[config.mk]
export PLATFORM = asap7
export DESIGN_NAME = data_mem_ctrl
export DESIGN_NICKNAME = d
export VERILOG_FILES = /design/src/rtl/proc_pkg.sv /design/src/rtl/data_mem_ctrl.sv
export SDC_FILE = /design/constraint.sdc
export NUM_CORES = 1
export LEC_CHECK = 0
export BUFFER_PORTS_ARGS = -buffer_cell BUFx4_ASAP7_75t_R
export CAP_MARGIN = 5
export CORE_MARGIN = 1
export CORE_UTILIZATION = 55
export CORNER = TC
export CTS_CLUSTER_SIZE = 14
export DETAILED_ROUTE_END_ITERATION = 16
export GPL_TIMING_DRIVEN = 0
export PLACE_DENSITY = 0.95
export SETUP_SLACK_MARGIN = 2.0
export SLEW_MARGIN = 30
export SYNTH_ARGS = -nofsm -noshare
export SYNTH_HDL_FRONTEND = slang
export SYNTH_SLANG_ARGS = --single-unit
[constraint.sdc]
# times in ps, capacitances in fF
create_clock -name Clock -period 423 [get_ports Clock]
set_input_delay 21.15 -clock Clock [delete_from_list [all_inputs] [get_ports Clock]]
set_output_delay 21.15 -clock Clock [all_outputs]
set_load 2 [all_outputs]
[src/rtl/proc_pkg.sv]
// ----------------------------------------------------------------------------
// proc_pkg
// Shared types and constants for the processor data-port blocks.
//   dmc_state_t : data_mem_ctrl FSM state encoding
//   DATA_W      : processor data / RAM word width
//   WAIT_W      : width of the wait-state counter
// ----------------------------------------------------------------------------
package proc_pkg;

    localparam int DATA_W = 16;
    localparam int WAIT_W = 4;

    typedef enum logic [1:0] {
        IDLE   = 2'd0,
        ACCESS = 2'd1,
        WAIT   = 2'd2,
        DONE   = 2'd3
    } dmc_state_t;

    // True when the word address fits in an addrW-bit RAM (upper bits all zero).
    function automatic logic addrInRange(input logic [DATA_W-1:0] addr, input int addrW);
        return ((addr >> addrW) == '0);
    endfunction

endpackage

[src/rtl/data_mem_ctrl.sv]
// ----------------------------------------------------------------------------
// data_mem_ctrl
// Bridges the processor data port to a synchronous data RAM with a one-cycle
// registered read. One request is latched at a time, the RAM is driven from
// registers, WAIT_CYCLES wait states follow the RAM access, and DataDone tells
// the processor when the access has completed.
//
// Ports
//   Clock      in   system clock, all state on the rising edge
//   Reset      in   synchronous, active-high
//   DataAddr   in   [15:0] processor word address, sampled at accept
//   DataOut    in   [15:0] processor write data, sampled at accept
//   WriteData  in   write request (level)
//   ReadData   in   read request (level)
//   DataIn     out  [15:0] read data, valid while DataDone=1 after a read
//   DataDone   out  1 = idle or access complete, 0 = access in flight
//   mem_addr   out  [ADDR_W-1:0] RAM word address (registered)
//   mem_wdata  out  [15:0] RAM write data (registered)
//   mem_wren   out  RAM write enable, one cycle per in-range write
//   mem_rdata  in   [15:0] RAM read data, valid one edge after mem_addr
//   proto_err  out  sticky: RD+WR together or out-of-range address seen
// ----------------------------------------------------------------------------
module data_mem_ctrl
    import proc_pkg::*;
#(
    parameter int ADDR_W      = 12,
    parameter int WAIT_CYCLES = 1
) (
    input  logic              Clock,
    input  logic              Reset,
    input  logic [DATA_W-1:0] DataAddr,
    input  logic [DATA_W-1:0] DataOut,
    input  logic              WriteData,
    input  logic              ReadData,
    output logic [DATA_W-1:0] DataIn,
    output logic              DataDone,
    output logic [ADDR_W-1:0] mem_addr,
    output logic [DATA_W-1:0] mem_wdata,
    output logic              mem_wren,
    input  logic [DATA_W-1:0] mem_rdata,
    output logic              proto_err
);

    localparam logic [WAIT_W-1:0] WAIT_INIT = WAIT_W'(WAIT_CYCLES);

    dmc_state_t        state;
    logic [WAIT_W-1:0] waitCount;
    logic              opRead;      // latched op is a read (write wins on conflict)
    logic              opInRange;   // latched address was inside the RAM

    logic request;
    logic inRange;

    assign request = WriteData | ReadData;
    assign inRange = addrInRange(DataAddr, ADDR_W);

    always_ff @(posedge Clock) begin
        if (Reset) begin
            state     <= IDLE;
            waitCount <= '0;
            opRead    <= 1'b0;
            opInRange <= 1'b0;
            DataIn    <= '0;
            DataDone  <= 1'b1;
            mem_addr  <= '0;
            mem_wdata <= '0;
            mem_wren  <= 1'b0;
            proto_err <= 1'b0;
        end else begin
            case (state)
                IDLE, DONE: begin
                    if (request) begin
                        state     <= ACCESS;
                        DataDone  <= 1'b0;
                        mem_addr  <= DataAddr[ADDR_W-1:0];
                        mem_wdata <= DataOut;
                        // Out-of-range writes still run the full sequence but never touch the RAM.
                        mem_wren  <= WriteData & inRange;
                        opRead    <= ~WriteData;
                        opInRange <= inRange;
                        if ((WriteData & ReadData) | ~inRange) begin
                            proto_err <= 1'b1;
                        end
                    end else begin
                        state    <= IDLE;
                        DataDone <= 1'b1;
                    end
                end

                // RAM samples mem_addr (and commits the write) on the edge leaving ACCESS.
                ACCESS: begin
                    mem_wren  <= 1'b0;
                    waitCount <= WAIT_INIT;
                    state     <= WAIT;
                end

                WAIT: begin
                    if (waitCount != '0) begin
                        waitCount <= waitCount - 1'b1;
                    end else begin
                        if (opRead) begin
                            DataIn <= opInRange ? mem_rdata : '0;
                        end
                        state    <= DONE;
                        DataDone <= 1'b1;
                    end
                end

                default: begin
                    state    <= IDLE;
                    DataDone <= 1'b1;
                    mem_wren <= 1'b0;
                end
            endcase
        end
    end

endmodule

==> impl_metrics.csv, run 1 <==
group,metric,value,unit
sta,slew_headroom,81.4,%
synth,seq_area_frac_synth,44.7,%
clocking,cts_setup_buffers,0,
clocking,cts_sinks,55,
routing,routed_via_density,6.13,
sta,rsz0062_at_grt,"no",
routing,drt_first_pass_iters,4,
synth,syn_avg_cell_area,0.122,um2
clocking,cts_resized,0,
global_route,grt_pass1_wl,1.35,mm
layout,seqCellArea,16.0,um2
sta,worstMarginPinSlew,59.4,ps
die,die_area,101,um2
layout,diodes,0,
routing,drt_iter0_drc,64,
power_and_ir_drop,p_leak,49.0,nW
global_route,grt_max_degree,17,
layout,area_delta_synth_final,43.9,%
sta,fmax,3.68,GHz
min_path,hold_path_depth,5,
global_route,m2_usage,20.3,%
critical_path,critical_path_required,469,ps
power_and_ir_drop,ir_worst_vdd,4.78,mV
die,core,63.0,um2
layout,final_util,81.9,%
synth,synthCells,294,
critical_path,worstSetupStartpointType,"flop",
die,io_pins,99,
min_path,hold_start,"mem_rdata[8]",
routing,wl_per_cell,1.70,um
power_and_ir_drop,power_density,13600,nW/um2
synth,ys_seq_elements,55,
flow_run,max_cap_viol_count,0,
global_route,grt_pass1_vias,3004,
synth,synth_nets,346,
sta,fin_setup_tns,0,ps
global_route,grt_use_total,10.3,%
min_path,hp-class,"primary input to flop",
clocking,insertion_delay,59,ps
critical_path,worstReg2RegStart,"waitCount[1]$_SDFFE_PP0P_",
clocking,cts_buffers,5,
die,rows,29,
critical_path,end_kind,"flop",
global_route,grt_busiest_layer,"M3",
placement,port_buffers,98,
routing,postRouteAntennaNets,0,
min_path,hold-path-endpoint,"DataIn[8]$_SDFFE_PP0P_",
sta,clock-skew-final,6.95,ps
sta,slew_viol_final,0,
synth,synth.distinct_cells,29,
layout,drive_above_1_share,49.2,%
critical_path,critPathMaxFanout,10,
critical_path,r2r_slack,151,ps
routing,vias,3081,
routing,routed_wirelength,854,um
global_route,grt_util_m4,4.38,%
sta,finalSetupViolCount,0,
sta,period_share,64.3,%
global_route,grt-ovfl-total,0,
sta,min_period,272,ps
clocking,cts_root_buffer,"BUFx2",
layout,final_common_cell,"BUFx4",
layout,final_cell_mix,"98 x BUFx4, 73 x INVx1, 60 x BUFx2",
layout,finalNetCount,496,
die,initial_core_util,56.9,%
global_route,grtUsagem3,22.5,%
outcome,status,"complete, no violations",
die,die_h,10.1,um
synth,ys_warn_count,1,
layout,multiInputGateArea,14.6,um2
clocking,clk_pin_slew,50,ps
clocking,cts_hold_buf,45,
clocking,clockBufferDepth,2,
placement,gp_congestion,0.516,
routing,drc_errors,0,
die,dieWidth,10.1,um
critical_path,arrival,318,ps
placement,dp_hpwl,572,um
sta,final-hold-violation-count,0,
critical_path,crit_type,"flop to flop",
critical_path,r2r_end,"DataIn[6]$_SDFFE_PP0P_",
clocking,cts-htree-levels,2,
clocking,tritoncts,"done",
critical_path,rr_worst_depth,5,
layout,nFillCells,277,
synth,netlist_area,35.9,um2
==> how the worst max path moves through the flow <==
stage,cells past startpoint,startpoint,end
after floorplan,5,waitCount[1]$_SDFFE_PP0P_,DataIn[2]$_SDFFE_PP0P_
after global routing,5,waitCount[1]$_SDFFE_PP0P_,DataIn[4]$_SDFFE_PP0P_
after global placement,5,waitCount[1]$_SDFFE_PP0P_,DataIn[4]$_SDFFE_PP0P_
final,5,waitCount[1]$_SDFFE_PP0P_,DataIn[6]$_SDFFE_PP0P_
after CTS,5,waitCount[1]$_SDFFE_PP0P_,DataIn[6]$_SDFFE_PP0P_
after detailed placement,5,waitCount[1]$_SDFFE_PP0P_,DataIn[6]$_SDFFE_PP0P_
==> registers in the layout (all words and copies together), names as in the netlist <==
| signal | count |
|---|---|
| DataIn | 16 |
| mem_wdata | 16 |
| mem_wren | 1 |
| opRead | 1 |
| opInRange | 1 |
| mem_addr | 12 |
| proto_err | 1 |
| state | 2 |
| DataDone | 1 |
| waitCount | 4 |
==> cells in the mapped netlist <==
cell      number  area [um2]
INVx1         73        3.19
DFFHQNx1      55        16.0
NAND2x1       50        4.37
OA211x2       32        3.73
OR3x1         17        1.49
OR4x1         14        1.43
BUFx2         10       0.729
OA21x2         6       0.612
OR4x2          5       0.583
BUFx3          4       0.350
AND4x1         3       0.306
BUFx6f         3       0.437
NOR2x1         3       0.262
AO21x1         2       0.175
OAI21x1        2       0.233
OR2x2          2       0.175
AND2x2         1      0.0875
AND3x1         1      0.0875
AND5x1         1       0.117
AO221x1        1       0.146
AO32x1         1       0.117
AOI21x1        1       0.117
BUFx12f        1       0.262
BUFx4f         1       0.117
INVx5          1       0.102
MAJx2          1       0.131
OAI22x1        1       0.146
OR5x2          1       0.131
XNOR2x1        1       0.175
==> power breakdown <==
group / internal, W / switching, W / leakage [nW]
clock: 0.0000274 / 0.0000475 / 0.861
sequential: 0.000238 / 0.0000320 / 12.3
combinational: 0.000182 / 0.000175 / 35.8
==> through the flow <==
stage	instance area, um2	instances	hold slack [ps]	total power, W	setup slack, ps
2_1_floorplan	35.9	294	35.6	0.000519	174
3_3_place_gp	47.5	450	61.6	0.000620	160
3_5_place_dp	47.5	450	62.4	0.000624	159
4_1_cts	51.6	503	6.67	0.000700	153
5_1_grt	51.6	503	4.48	0.000726	143
6_report	51.6	503	7.50	0.000702	151
==> critical path, cell delays in order, from the launching register on <==
cell	delay [ps]
DFFHQNx1	80
NAND2x1	21
OR5x2	74
BUFx6f	30
OR4x1	42
NAND2x1	14
==> cell type report <==
cell class,count,share of cell area [%]
Sequential cell,55,31.1
Multi-Input combinational cell,146,28.3
Timing Repair Buffer,143,25.7
Inverter,74,6.39
Buffer,19,3.67
Tap cell,58,3.28
Clock buffer,7,1.33
Clock inverter,1,0.141
==> per-layer routing <==
metal / vias up / wire length, um
M6: 0 / 0
M4: 57 / 89
M2: 1590 / 288
M3: 196 / 436
M5: 0 / 40
M1: 1238 / -
M7: - / 0
==> kinds of logic (layout without fill, tap and decap cells) <==
kind of cell / Yosys count / count (layout) / share of synthesized area [%]
AOI/OAI and AO/OA: 46 / 46 / 14.7
xor gates and xnor gates: 1 / 1 / 0.488
adders and majority gates: 1 / 1 / 0.366
buffers and inverters: 93 / 244 / 14.5
DFF: 55 / 55 / 44.7
and+or+nand+nor: 98 / 98 / 25.2
Power figures use the tool's default switching activity.
==> run 2: changes to the inputs <==
--- a/config.mk
+++ b/config.mk
@@ -8,12 +8,12 @@
 export BUFFER_PORTS_ARGS = -buffer_cell BUFx4_ASAP7_75t_R
 export CAP_MARGIN = 5
 export CORE_MARGIN = 1
-export CORE_UTILIZATION = 55
+export CORE_UTILIZATION = 46
 export CORNER = TC
 export CTS_CLUSTER_SIZE = 14
 export DETAILED_ROUTE_END_ITERATION = 16
 export GPL_TIMING_DRIVEN = 0
-export PLACE_DENSITY = 0.95
+export PLACE_DENSITY = 0.87
 export SETUP_SLACK_MARGIN = 2.0
 export SLEW_MARGIN = 30
 export SYNTH_ARGS = -nofsm -noshare
==> constraint.sdc (replaced) <==
# times in ps, capacitances in fF
create_clock -name Clock -period 220 [get_ports Clock]
set_input_delay 11 -clock Clock [delete_from_list [all_inputs] [get_ports Clock]]
set_output_delay 11 -clock Clock [all_outputs]
set_load 2 [all_outputs]
==> run 2 against run 1 <==
  * Combinational power grew 140%
  * Clock skew grew 0.23 ps
  * Global-route usage shrank 0.35 points
  * Non-clock buffer count grew 58
  * Die area grew 16%
  * Clock-buffer cell count is the same
  * Fmax grew 7.8%
  * Utilization shrank 6.7 points
  * Sequential power grew 93%
  * The flow now finishes with violations (setup timing)
  * Cell area grew 11%
==> impl_metrics.csv, run 2 (synthesized netlist as in run 1, its figures left out) <==
group,metric,value,unit
outcome,status,"finished, violations left",
outcome,violations,"setup timing",
layout,reg_top3,"DataIn: 16 flops, mem_wdata: 16 flops, mem_addr: 12 flops",
min_path,hold-path-endpoint,"mem_wdata[5]$_SDFFE_PP0P_",
critical_path,end_kind,"flop",
routing,postRouteAntennaNets,0,
power_and_ir_drop,clkPwrFrac,9.6,%
critical_path,worstReg2RegStart,"waitCount[2]$_SDFFE_PP0P_",
routing,drt_first_pass_iters,4,
global_route,grt_pass1_wl,1.50,mm
flow_run,max_cap_viol_count,0,
routing,top_layer,"M5",
die,io_pins,99,
die,core,76.0,um2
critical_path,critPathMaxFanout,6,
power_and_ir_drop,power_density,26500,nW/um2
clocking,tritoncts,"done",
routing,drc_errors,0,
power_and_ir_drop,seq_power_share,34.4,%
routing,routed_via_density,5.86,
global_route,grt_max_degree,17,
placement,dp_hpwl,566,um
power_and_ir_drop,p_int,0.000977,W
global_route,grt_use_total,9.99,%
clocking,cts_root_buffer,"BUFx2",
sta,finalSetupViolCount,48,
clocking,insertion_delay,60,ps
sta,slew_viol_final,0,
sta,fin_ws,-32.2,ps
sta,fmax,3.97,GHz
power_and_ir_drop,p_leak,55.6,nW
sta,min_period,252,ps
layout,final_cell_mix,"101 x BUFx2, 98 x BUFx4, 73 x INVx1",
routing,route.m4.wl,114,um
clocking,cts-htree-levels,2,
global_route,grt-ovfl-total,0,
routing,wl_per_cell,1.66,um
power_and_ir_drop,ir_worst_vdd,8.59,mV
placement,gp_congestion,0.524,
power_and_ir_drop,switching_share,35.6,%
routing,drt_iter0_drc,90,
clocking,cts_buffers,5,
clocking,clk_pin_slew,52,ps
critical_path,r2r_end,"DataIn[15]$_SDFFE_PP0P_",
power_and_ir_drop,p_comb_share,55.9,%
die,dieWidth,10.8,um
routing,wl_m2,333,um
critical_path,crit_type,"flop to flop",
layout,area_delta_synth_final,59.5,%
die,rows,32,
clocking,cts_sinks,55,
min_path,hold_path_depth,3,
routing,routed_wirelength,941,um
die,die_h,10.8,um
power_and_ir_drop,total_power,0.00152,W
routing,vias,3330,
die,die_area,117,um2
layout,diodes,0,
sta,clock-skew-final,7.18,ps
critical_path,arrival,299,ps
global_route,grt_pass1_vias,3158,
sta,worstMarginPinSlew,63.5,ps
min_path,hold_start,"DataOut[5]",
critical_path,critical_path_required,267,ps
min_path,hp-class,"primary input to flop",
sta,final-hold-violation-count,0,
clocking,clockBufferDepth,2,
power_and_ir_drop,p_switching,0.000539,W
critical_path,worstSetupStartpointType,"flop",
critical_path,rr_worst_depth,5,
layout,finalNetCount,555,
sta,slew_headroom,80.2,%
sta,rsz0062_at_grt,"yes",
layout,final_common_cell,"BUFx2",
layout,final_util,75.2,%
placement,port_buffers,98,
sta,period_share,115,%
critical_path,r2r_slack,-32,ps
die,initial_core_util,47.1,%
routing,m3_length,464,um
layout,drive_above_1_share,56.0,%
run 2: cell count changes in the layout (fill, tap and decap cells not counted):
cell     previous run  this run
BUFx3               4        13
BUFx6f              3        11
BUFx2              60       101
NAND2x1            50        47
INVx8               0         1
INVx5               1         0
OAI21x1             2         3
NAND2x2             0         3
AND4x1              3         1
AND4x2              0         2
BUFx12              0         1
BUFx4f              2         1
run 2: through the flow:
step                instance area [um2]  TNS [ps]  hold slack, ps  cells  setup slack (ps)
finish                             57.2      -880            2.65    568             -32.2
detailed placement                 47.9     -1341            53.5    456             -40.8
floorplan                          36.0      -769            26.7    294             -28.2
global placement                   47.9     -1316            52.8    456             -38.8
global route                       57.2     -1212           -1.67    568             -37.1
CTS                                56.0      -768         0.00615    556             -28.8
run 2: power by group through the flow:
stage	Clock (W)	Sequential (W)	Combinational, W
3_3_place_gp	0	0.000533	0.000677
2_1_floorplan	0	0.000528	0.000485
6_report	0.000146	0.000522	0.000848
4_1_cts	0.000147	0.000517	0.000801
5_1_grt	0.000155	0.000527	0.000881
3_5_place_dp	0	0.000534	0.000681
run 2: how the worst max path moves through the flow:
| stage | from | endpoint | slack (ps) |
|---|---|---|---|
| 2_1_floorplan | state[0]$_SDFFE_PP0P_ | DataIn[2]$_SDFFE_PP0P_ | -28 |
| 3_3_place_gp | state[0]$_SDFFE_PP0P_ | DataIn[3]$_SDFFE_PP0P_ | -39 |
| 3_5_place_dp | state[0]$_SDFFE_PP0P_ | DataIn[4]$_SDFFE_PP0P_ | -41 |
| 4_1_cts | state[0]$_SDFFE_PP0P_ | DataIn[15]$_SDFFE_PP0P_ | -29 |
| 5_1_grt | waitCount[2]$_SDFFE_PP0P_ | DataIn[15]$_SDFFE_PP0P_ | -37 |
| 6_report | waitCount[2]$_SDFFE_PP0P_ | DataIn[15]$_SDFFE_PP0P_ | -32 |
run 2: layer usage:
metal	vias up	track usage [%]
M3	232	21.2
M6	0	0
M5	0	1.99
M2	1700	21.2
M4	40	3.97
M7	-	0
M1	1358	-
run 2: cell type report:
| cell class | count | area, um2 |
|---|---|---|
| Clock inverter | 1 | 0.0729 |
| Sequential cell | 55 | 16.0 |
| Clock buffer | 7 | 0.685 |
| Inverter | 74 | 3.34 |
| Buffer | 19 | 2.22 |
| Fill cell | 326 | 18.9 |
| Tap cell | 64 | 1.87 |
| Multi-Input combinational cell | 147 | 14.9 |
| Timing Repair Buffer | 201 | 18.0 |
run 2: what timing repair did:
| item | CTS | global route |
|---|---|---|
| pin swaps | 11 | 8 |
| hold endpoints to repair | 46 | 10 |
| setup endpoints to repair | 47 | 47 |
| setup buffers | 9 | 2 |
| resized for setup | 10 | 6 |
| gates cloned | 5 | 0 |
| hold buffers | 78 | 10 |
run 2: critical path: stages (launching register included):
cell	delay, ps
DFFHQNx1	74
NAND2x1	17
OR5x2	65
BUFx6f	25
OR4x2	43
NAND2x1	14
==> run 3: changes to the inputs <==
--- a/config.mk
+++ b/config.mk
@@ -7,13 +7,15 @@
 export LEC_CHECK = 0
 export BUFFER_PORTS_ARGS = -buffer_cell BUFx4_ASAP7_75t_R
 export CAP_MARGIN = 5
+export CELL_PAD_IN_SITES_DETAIL_PLACEMENT = 1
+export CELL_PAD_IN_SITES_GLOBAL_PLACEMENT = 1
 export CORE_MARGIN = 1
-export CORE_UTILIZATION = 46
+export CORE_UTILIZATION = 38
 export CORNER = TC
 export CTS_CLUSTER_SIZE = 14
 export DETAILED_ROUTE_END_ITERATION = 16
 export GPL_TIMING_DRIVEN = 0
-export PLACE_DENSITY = 0.87
+export PLACE_DENSITY = 0.9
 export SETUP_SLACK_MARGIN = 2.0
 export SLEW_MARGIN = 30
 export SYNTH_ARGS = -nofsm -noshare
==> constraint.sdc (replaced) <==
# times in ps, capacitances in fF
create_clock -name Clock -period 270 [get_ports Clock]
set_input_delay 13.5 -clock Clock [delete_from_list [all_inputs] [get_ports Clock]]
set_output_delay 13.5 -clock Clock [all_outputs]
set_load 2 [all_outputs]
==> run 3 against run 2 <==
  * The flow now finishes without violations
  * Die area increased by 17%
  * Total power is 22% lower
  * Non-clock buffer count down 32
  * Sequential power shrank 19%
  * Combinational power decreased by 29%
  * Routed wire length grew 13%
  * Critical path depth unchanged
  * Global-route usage is 0.52 points lower
  * Clock-buffer cell count is 1 higher
  * Clock power increased by 5%
  * Utilization is 16 points lower
  * Critical path type unchanged
  * Highest routed layer unchanged
==> impl_metrics.csv, run 3 (synthesized netlist as in run 1, its figures left out) <==
group,metric,value,unit
layout,final_cell_mix,"98 x BUFx4, 84 x BUFx2, 73 x INVx1",
die,die_h,11.7,um
placement,dp_hpwl,682,um
clocking,clk_pin_slew,50,ps
sta,period_share,98.3,%
die,dieWidth,11.7,um
global_route,grt_use_total,9.47,%
die,core,91.3,um2
critical_path,crit_type,"flop to flop",
layout,final_common_cell,"BUFx4",
placement,place_inst,462,
sta,clock-skew-final,5.98,ps
critical_path,crit_top_cell,"AND4x1",
critical_path,critPathMaxFanout,10,
critical_path,slowest_stage,"DFFHQNx1",
routing,routed_via_density,5.99,
die,rows,35,
routing,drc_errors,0,
clocking,cts-htree-levels,2,
sta,fin_setup_tns,0,ps
layout,reg_top3,"DataIn: 16 flops, mem_wdata: 16 flops, mem_addr: 12 flops",
min_path,hp-class,"primary input to flop",
sta,whs,2.05,ps
flow_run,max_cap_viol_count,0,
power_and_ir_drop,p_comb_share,51.1,%
routing,wl_per_cell,1.97,um
die,die_area,137,um2
layout,nFillCells,720,
layout,finalNetCount,522,
critical_path,path_buf_inv,1,
critical_path,worstPathCellList,"AND4x1 > AND4x1 > BUFx2 > OR3x1 > NAND2x1",
outcome,status,"complete, no violations",
power_and_ir_drop,seq_power_share,36.0,%
routing,postRouteAntennaNets,0,
critical_path,max_stage_delay,81,ps
sta,finalSetupViolCount,0,
power_and_ir_drop,power_density,21700,nW/um2
placement,gp_congestion,0.545,
layout,area_delta_synth_final,51.7,%
layout,multiInputGateArea,14.6,um2
clocking,cts_buffers,5,
layout,stdcell_count,541,
critical_path,worstSetupStartpointType,"flop",
clocking,tritoncts,"done",
sta,worstMarginPinSlew,57.9,ps
global_route,grt_busiest_layer,"M3",
sta,slew_viol_final,0,
global_route,grt_util_m4,4.20,%
clocking,cts_sinks,55,
power_and_ir_drop,p_int,0.000763,W
global_route,grt-ovfl-total,0,
global_route,grt_pass1_vias,3328,
sta,final-hold-violation-count,0,
sta,min_period,265,ps
clocking,cts_root_buffer,"BUFx2",
global_route,m2_usage,18.5,%
die,io_pins,99,
critical_path,critPathTopFamily,"simple AND/OR/NAND/NOR gates",
power_and_ir_drop,p_leak,52.0,nW
power_and_ir_drop,ir_worst_vdd,6.71,mV
clocking,clockBufferDepth,2,
power_and_ir_drop,clkPwrFrac,12.9,%
global_route,grt_max_degree,17,
routing,vias,3238,
critical_path,arrival,329,ps
critical_path,end_kind,"flop",
sta,fmax,3.77,GHz
power_and_ir_drop,switching_share,35.4,%
power_and_ir_drop,p_switching,0.000418,W
routing,routed_wirelength,1.07,mm
global_route,grt_pass1_wl,1.66,mm
layout,diodes,0,
clocking,insertion_delay,59,ps
layout,drive_above_1_share,52.0,%
routing,drt_first_pass_iters,4,
layout,seqCellArea,16.0,um2
sta,slew_headroom,81.9,%
placement,port_buffers,98,
critical_path,critical_path_required,334,ps
sta,rsz0062_at_grt,"no",
die,initial_core_util,39.2,%
routing,drt_iter0_drc,97,
global_route,grtUsagem3,21.0,%
==> run 3: cell count changes in the layout (fill, tap and decap cells not counted), sizes merged <==
cell | previous run | this run
BUF | 227 | 196
INV | 75 | 74
OAI21 | 3 | 2
==> run 3: repair_timing <==
| action | in CTS | in global routing |
|---|---|---|
| gates cloned | 0 | 3 |
| endpoints found under the setup margin | 3 | 16 |
| pin swaps | 1 | 0 |
| setup buffers | 1 | 1 |
| endpoints found under the hold margin | 46 | 4 |
| gates resized for setup | 0 | 6 |
| hold buffers | 62 | 4 |
==> run 3: power groups by stage <==
stage	Combinational, W	Clock, W	Sequential (W)
floorplan	0.000381	0	0.000431
global placement	0.000542	0	0.000435
detailed placement	0.000549	0	0.000438
CTS	0.000570	0.000152	0.000425
global route	0.000633	0.000158	0.000430
finish	0.000604	0.000153	0.000425
==> run 3: path summary, 6_finish.rpt <==
check	startpoint	to	slack (ps)	depth (start not counted)
worst max-delay path	waitCount[1]$_SDFFE_PP0P_	DataIn[4]$_SDFFE_PP0P_	5	5
worst min-delay path	DataOut[3]	mem_wdata[3]$_SDFFE_PP0P_	2	3
worst max register to register	waitCount[1]$_SDFFE_PP0P_	DataIn[4]$_SDFFE_PP0P_	5	5
worst min register to register	DataIn[9]$_SDFFE_PP0P_	DataIn[9]$_SDFFE_PP0P_	64	2
==> run 3: cell type report <==
type                    count  area share [%]
repair buffers            169            28.2
multi-input cells         146            26.9
flip-flops and latches     55            29.5
well taps                  70            3.75
inverters                  74            6.06
clock buffers               8            1.98
plain buffers              19            3.65
==> run 3: stage by stage <==
stage	power [W]	utilization, %	cell area (um2)	setup slack, ps
after global placement	0.000977	52.4	47.9	6.49
after floorplan	0.000812	-	35.9	20.7
after CTS	0.00115	58.7	53.6	6.49
after global routing	0.00122	59.6	54.4	2.63
after detailed placement	0.000987	52.4	47.9	7.19
final	0.00118	59.6	54.4	4.62
==> run 3: worst min-delay path: stages <==
cell and delay, ps:
BUFx2 15, BUFx4 24, OA211x2 30
==> run 3: layer usage <==
metal  part of all wire [%]  wire (um)
M7                        0          0
M6                        0          0
M5                      2.7         29
M4                      9.7        103
M3                       52        556
M2                       35        376
